$ cat src/rtl/mem_port_arbiter_pkg.sv
// Shared definitions for the load/store memory port arbiter: FSM encoding,
// store-FIFO entry layout and watchdog sizing.
package mem_port_arbiter_pkg;

    localparam int PACK_WIDTH_DEF = 71;

    // Bit positions of the store-FIFO head entry
    localparam int PACK_WR_BIT    = 70;
    localparam int PACK_SIZE_MSB  = 69;
    localparam int PACK_SIZE_LSB  = 68;
    localparam int PACK_WSTRB_MSB = 67;
    localparam int PACK_WSTRB_LSB = 64;
    localparam int PACK_ADDR_MSB  = 63;
    localparam int PACK_ADDR_LSB  = 32;
    localparam int PACK_WDATA_MSB = 31;
    localparam int PACK_WDATA_LSB = 0;

    localparam int WD_WIDTH      = 8;
    localparam int STARVE_WIDTH  = 3;

    typedef struct packed {
        logic        wr;
        logic [1:0]  size;
        logic [3:0]  wstrb;
        logic [31:0] addr;
        logic [31:0] wdata;
    } store_pack_t;

    localparam int PACK_BITS = $bits(store_pack_t);

    typedef enum logic [2:0] {
        IDLE    = 3'd0,
        LD_REQ  = 3'd1,
        LD_WAIT = 3'd2,
        ST_REQ  = 3'd3,
        ST_WAIT = 3'd4
    } arb_state_e;

endpackage

$ cat src/rtl/mem_port_arbiter_watchdog.sv
// Response watchdog: counts cycles spent waiting for data_ok and flags
// when the wait reaches the programmed limit.
module mem_watchdog
    import mem_port_arbiter_pkg::*;
(
    input  logic                clk,
    input  logic                resetn,
    input  logic                enable,
    input  logic                clear,
    input  logic [WD_WIDTH-1:0] limit,
    output logic                expired
);

    logic [WD_WIDTH-1:0] count_q;
    logic [WD_WIDTH-1:0] count_d;

    // Count while enabled, hold at the limit so the counter never wraps
    always_comb begin
        count_d = count_q;
        if (clear) begin
            count_d = '0;
        end else if (enable && (count_q != limit)) begin
            count_d = count_q + 1'b1;
        end
    end

    // Counter register
    always_ff @(posedge clk or negedge resetn) begin
        if (!resetn) begin
            count_q <= '0;
        end else begin
            count_q <= count_d;
        end
    end

    assign expired = enable && (count_q == limit);

endmodule

$ cat src/rtl/mem_port_arbiter.sv
// Arbitrates a load requester and a store FIFO onto one memory bus, with a
// starvation limit on loads, a drain (sync) request and a response watchdog.
module mem_port_arbiter
    import mem_port_arbiter_pkg::*;
#(
    parameter int PACK_WIDTH   = PACK_WIDTH_DEF,
    parameter int STARVE_LIMIT = 4,
    parameter int TIMEOUT      = 255
) (
    input  logic                  clk,
    input  logic                  resetn,
    input  logic [PACK_WIDTH-1:0] fifo_rdata_pack,
    input  logic                  fifo_is_empty,
    input  logic                  fifo_is_full,
    output logic                  fifo_complete,
    input  logic                  ld_req,
    input  logic [1:0]            ld_size,
    input  logic [31:0]           ld_addr,
    output logic                  ld_addr_ok,
    output logic                  ld_data_ok,
    output logic [31:0]           ld_rdata,
    output logic                  data_req,
    output logic                  data_wr,
    output logic [1:0]            data_size,
    output logic [3:0]            data_wstrb,
    output logic [31:0]           data_addr,
    output logic [31:0]           data_wdata,
    input  logic                  data_addr_ok,
    input  logic                  data_data_ok,
    input  logic [31:0]           data_rdata,
    input  logic                  sync_req,
    output logic                  sync_done,
    output logic                  bus_err
);

    localparam logic [STARVE_WIDTH-1:0] STARVE_MAX = STARVE_WIDTH'(STARVE_LIMIT);
    localparam logic [WD_WIDTH-1:0]     WD_LIMIT   = WD_WIDTH'(TIMEOUT);

    arb_state_e state_q, state_d;
    logic [STARVE_WIDTH-1:0] starveCnt_q, starveCnt_d;
    logic        reqWr_q, reqWr_d;
    logic [1:0]  reqSize_q, reqSize_d;
    logic [3:0]  reqWstrb_q, reqWstrb_d;
    logic [31:0] reqAddr_q, reqAddr_d;
    logic [31:0] reqWdata_q, reqWdata_d;
    logic        busErr_q;
    logic        loadGrant;
    logic        storeGrant;
    logic        inWait;
    logic        wdExpired;
    store_pack_t headPack;

    assign headPack = store_pack_t'(fifo_rdata_pack[PACK_BITS-1:0]);
    assign inWait   = (state_q == LD_WAIT) || (state_q == ST_WAIT);

    // IDLE decision: loads win unless draining, the FIFO is full, or loads have starved stores
    always_comb begin
        loadGrant  = 1'b0;
        storeGrant = 1'b0;
        if (state_q == IDLE) begin
            if (ld_req && !sync_req && !fifo_is_full &&
                ((starveCnt_q < STARVE_MAX) || fifo_is_empty)) begin
                loadGrant = 1'b1;
            end else if (!fifo_is_empty) begin
                storeGrant = 1'b1;
            end
        end
    end

    // FSM state register
    always_ff @(posedge clk or negedge resetn) begin
        if (!resetn) begin
            state_q <= IDLE;
        end else begin
            state_q <= state_d;
        end
    end

    // FSM next-state logic
    always_comb begin
        state_d = state_q;
        case (state_q)
            IDLE: begin
                if (loadGrant) begin
                    state_d = LD_REQ;
                end else if (storeGrant) begin
                    state_d = ST_REQ;
                end
            end
            LD_REQ:  if (data_addr_ok) state_d = LD_WAIT;
            LD_WAIT: if (data_data_ok) state_d = IDLE;
            ST_REQ:  if (data_addr_ok) state_d = ST_WAIT;
            ST_WAIT: if (data_data_ok) state_d = IDLE;
            default: state_d = IDLE;
        endcase
    end

    // Capture the granted request so the bus sees stable fields for its whole life
    always_comb begin
        reqWr_d    = reqWr_q;
        reqSize_d  = reqSize_q;
        reqWstrb_d = reqWstrb_q;
        reqAddr_d  = reqAddr_q;
        reqWdata_d = reqWdata_q;
        if (loadGrant) begin
            reqWr_d    = 1'b0;
            reqSize_d  = ld_size;
            reqWstrb_d = 4'd0;
            reqAddr_d  = ld_addr;
            reqWdata_d = 32'd0;
        end else if (storeGrant) begin
            reqWr_d    = headPack.wr;
            reqSize_d  = headPack.size;
            reqWstrb_d = headPack.wstrb;
            reqAddr_d  = headPack.addr;
            reqWdata_d = headPack.wdata;
        end
    end

    // Consecutive loads granted over waiting stores, saturating at the limit
    always_comb begin
        starveCnt_d = starveCnt_q;
        if (fifo_is_empty || storeGrant) begin
            starveCnt_d = '0;
        end else if (loadGrant && (starveCnt_q < STARVE_MAX)) begin
            starveCnt_d = starveCnt_q + 1'b1;
        end
    end

    // Request, starvation and error registers
    always_ff @(posedge clk or negedge resetn) begin
        if (!resetn) begin
            reqWr_q     <= 1'b0;
            reqSize_q   <= '0;
            reqWstrb_q  <= '0;
            reqAddr_q   <= '0;
            reqWdata_q  <= '0;
            starveCnt_q <= '0;
            busErr_q    <= 1'b0;
        end else begin
            reqWr_q     <= reqWr_d;
            reqSize_q   <= reqSize_d;
            reqWstrb_q  <= reqWstrb_d;
            reqAddr_q   <= reqAddr_d;
            reqWdata_q  <= reqWdata_d;
            starveCnt_q <= starveCnt_d;
            busErr_q    <= busErr_q | wdExpired;
        end
    end

    mem_watchdog uWatchdog (
        .clk     (clk),
        .resetn  (resetn),
        .enable  (inWait),
        .clear   (!inWait || data_data_ok),
        .limit   (WD_LIMIT),
        .expired (wdExpired)
    );

    // FSM outputs: bus fields only while requesting, handshakes only in their own state
    always_comb begin
        data_req      = 1'b0;
        data_wr       = 1'b0;
        data_size     = 2'd0;
        data_wstrb    = 4'd0;
        data_addr     = 32'd0;
        data_wdata    = 32'd0;
        ld_addr_ok    = 1'b0;
        ld_data_ok    = 1'b0;
        ld_rdata      = 32'd0;
        fifo_complete = 1'b0;
        case (state_q)
            LD_REQ, ST_REQ: begin
                data_req   = 1'b1;
                data_wr    = reqWr_q;
                data_size  = reqSize_q;
                data_wstrb = reqWstrb_q;
                data_addr  = reqAddr_q;
                data_wdata = reqWdata_q;
                ld_addr_ok = (state_q == LD_REQ) && data_addr_ok;
            end
            LD_WAIT: begin
                if (data_data_ok) begin
                    ld_data_ok = 1'b1;
                    ld_rdata   = data_rdata;
                end
            end
            ST_WAIT: begin
                fifo_complete = data_data_ok;
            end
            default: ;
        endcase
    end

    assign sync_done = resetn && sync_req && (state_q == IDLE) && fifo_is_empty;
    assign bus_err   = busErr_q || wdExpired;

endmodule

$ cat config.mk
export PLATFORM = asap7
export DESIGN_NAME = mem_port_arbiter
export DESIGN_NICKNAME = d
export VERILOG_FILES = /design/src/rtl/mem_port_arbiter_pkg.sv /design/src/rtl/mem_port_arbiter_watchdog.sv /design/src/rtl/mem_port_arbiter.sv
export SDC_FILE = /design/constraint.sdc
export NUM_CORES = 1
export LEC_CHECK = 0
export BUFFER_PORTS_ARGS = -buffer_cell BUFx2_ASAP7_75t_R
export CAP_MARGIN = 10
export CORE_MARGIN = 0.75
export CORE_UTILIZATION = 45
export CORNER = WC
export DETAILED_ROUTE_END_ITERATION = 16
export HOLD_SLACK_MARGIN = 3.0
export PLACE_DENSITY = 0.85
export SLEW_MARGIN = 25
export SYNTH_ARGS = -nofsm -noshare
export SYNTH_HDL_FRONTEND = slang
export SYNTH_SLANG_ARGS = --single-unit
$ cat constraint.sdc
# times in ps, capacitances in fF
create_clock -name clk -period 389 [get_ports clk]
set_clock_uncertainty 5 [all_clocks]
set_input_delay 58.35 -clock clk [delete_from_list [all_inputs] [get_ports clk]]
set_output_delay 58.35 -clock clk [all_outputs]
set_load 1 [all_outputs]
==> run metrics <==
status=complete, but fails checks; failing checks=negative setup slack; power per cell area=11,600 nW/µm²; Final Power=1.34 mW; antenna-violating nets left=0; crit-path max cell delay=111 ps; Worst-Skew Late Latency=96 ps; global routing usage on M4=3.66%; number of CTS-inserted buffers=9; critical path class=register to primary output; element type at the critical path start=register; Hold Path End=reqAddr_q[1]; M3 Track Usage GR=24.1%; Port Buf Inserts=253; Die ar.=202 µm²; clk buf depth=2; WP data arrival=419 ps; GRT M2 Usage=26.2%; Least-Margin Pin Slew=86.9 ps; leakage power=1500 nW; post-layout min period=483 ps; Sink Count=86; dpl hpwl=1.35 mm; Slowest-stage cell, CP=DFFASRHQNx1; Slew Viols, Final=0; RSZ-0062 raised after global routing=yes; post-synthesis sequential area ratio=44.8%; worst r2r dst=reqAddr_q[21]; top_reg_cell synth=DFFASRHQNx1; CTS tree=done; final hold vios=0; Hold Path Origin=fifo_rdata_pack[33]; antenna cell count=0; vias in the first global route=6,536; Die Width=14.2 µm; worst vdd ir=0.00416 V; Yosys reg bits=86; vias=7,419; Most Crowded Layer GR=M2; worst path cell trace=INVx1 > AND4x2 > BUFx6f > AND2x4 > BUFx6f; num rows=46; nets=1,116; YS warnings=1; Reg2Reg Depth=11; initial core utilization=46.2%; H-tree levels=3; Critical Path RT=326 ps; type of the tightest min-delay check=primary input to register; crit share post-route=124%; share of synthesized registers carrying an async set or reset=100%; dpl ws=-6.86 ps; area of the core=158 µm²; via/cell ratio=6.95; distinct cell type count after synthesis=28; first-pass GRT wire length=3.08 mm; # DRC=0; Area Growth Syn to Fin=58.4%; largest net degree at the start of global routing=34; setup TNS=-13,171 ps; GP Congestion=0.559; GRT Total Usage=12.0%; initial DRC count=268; Setup WS post-layout=-93.6 ps; Post-Syn Area=72.8 µm²; most frequent CP cell=BUFx6f; RR Startpoint=state_q[0]; Pre-Repair DR Iteration Count=4; total wire length=2.41 mm; clock-pin transition on the worst setup and hold timing paths=44 ps; fill count=664; drt wl/cell=2.26 µm; Die H=14.2 µm; fmax=2.07 GHz; Max FO, Critical Path=8; ratio of cells with drive above 1 in the final layout=55.5%; total gr overflow=0; Setup crit end kind=primary output; number of max-cap violations=0; Worst Hold Depth=3; Root Buffer=BUFx4; Register-to-Register Setup Slack=-89 ps; Mapped Avg Cell Area=0.138 µm²; Finish-stage setup viols=184; Mapped Cells=526; number of top-level pins=254; slew margin rel.=72.9%
## cell usage in the layout, fill, tap and decap left out, types with 2 or more instances in the layout
| cell type | count |
|---|---|
| BUFx2 | 297 |
| DFFASRHQNx1 | 86 |
| TIEHIx1 | 86 |
| AND3x1 | 72 |
| BUFx6f | 59 |
| BUFx3 | 58 |
| INVx1 | 45 |
| NOR2x1 | 41 |
| OA211x2 | 40 |
| NAND2x1 | 40 |
| AO221x1 | 35 |
| AND2x2 | 20 |
| AND2x4 | 18 |
| BUFx12f | 13 |
| BUFx4 | 10 |
| OR3x1 | 5 |
| INVx5 | 4 |
| AOI21x1 | 4 |
| OAI21x1 | 4 |
| OR5x1 | 3 |
| AO21x1 | 3 |
| OR4x1 | 3 |
| NAND2x2 | 2 |
| AND3x2 | 2 |
| AOI22x1 | 2 |
| OA21x2 | 2 |
| AO32x1 | 2 |
| INVx3 | 2 |
| BUFx16f | 2 |
| BUFx5 | 2 |
## worst max-delay path, delay by kind of cell, from the launching register on
family,cells,cell delay (ps)
buffers and inverters,3,98
AND/OR/NAND/NOR,2,108
flip-flops,1,111
## metal layers
layer / up-vias / wire (µm)
M1: 2566 / -
M2: 3856 / 682
M3: 834 / 1230
M4: 163 / 363
M5: 0 / 136
M6: 0 / 0
M7: - / 0
## cell families after synthesis
kind of cell	after synthesis	share of synthesized area [%]
xor gates and xnor gates	1	0.220
and+or+nand+nor	212	26.1
buffers and inverters	133	12.6
AOI/OAI and AO/OA	93	16.3
DFF	86	44.8
other	1	0.0601
## worst max path at each step
stage,from,endpoint,slack [ps],cells after the start
finish,state_q[1],ld_rdata[16],-94,5
global route,state_q[1],ld_rdata[16],-101,5
CTS,state_q[2],data_wstrb[2],-77,5
detailed placement,state_q[1],reqWdata_q[27],-7,4
global placement,state_q[2],data_wdata[10],-3,5
floorplan,state_q[2],reqWdata_q[10],-5,7
## cell type report
type,instances,area [µm²],area share (%)
tie cells,86,3.76,3.26
clock buffers,10,1.09,0.948
inverters,48,2.23,1.93
flip-flops and latches,86,32.6,28.3
repair buffers,433,39.9,34.6
well taps,92,2.68,2.33
multi-input cells,307,32.5,28.2
clock inverters,6,0.554,0.480
## registers in the layout, indices dropped and copies added, names as in the netlist
signal,cells
busErr_q,1
reqAddr_q,32
reqSize_q,2
reqWdata_q,32
reqWr_q,1
reqWstrb_q,4
starveCnt_q,3
state_q,3
uWatchdog.count_q,8
## repair_timing
action | CTS | global route
setup buffers | 15 | 18
pin swaps | 11 | 27
hold buffers | 82 | 13
gates cloned | 9 | 13
resized for setup | 125 | 112
endpoints found under the setup margin | 160 | 188
endpoints found under the hold margin | 98 | 13
## cell usage after synthesis, drive strengths merged, types with 2 or more instances
master     count  area (µm²)
NAND2         42        3.67
AND3          75        6.58
OR4            3       0.306
AOI22          2       0.292
OR3            5       0.437
AOI21          4       0.467
NOR2          42        3.67
AND2          38        3.32
OR5            3       0.350
AND4           2       0.204
INV           48        2.10
OAI21          4       0.467
AO221         35        5.10
AO21           3       0.262
BUF           85        7.04
OA21           2       0.204
OA211         40        4.67
AO32           2       0.233
DFFASRHQN     86        32.6
## report_power, final
group          switching [mW]  internal (mW)
Clock                  0.0755         0.0465
Combinational           0.353          0.472
Sequential             0.0573          0.332
Total                   0.486          0.850
## through the flow
stage                     hold WS, ps  instance area [µm²]  utilization, %  cells
after global routing             1.70                  115            73.2   1068
after CTS                        3.08                  108            68.4   1027
final                            7.58                  115            73.2   1068
after floorplan                  25.1                 77.3               -    611
after global placement           86.0                 94.2            59.8    903
after detailed placement         89.1                 94.8            60.2    905
Power figures use the tool's default switching activity.
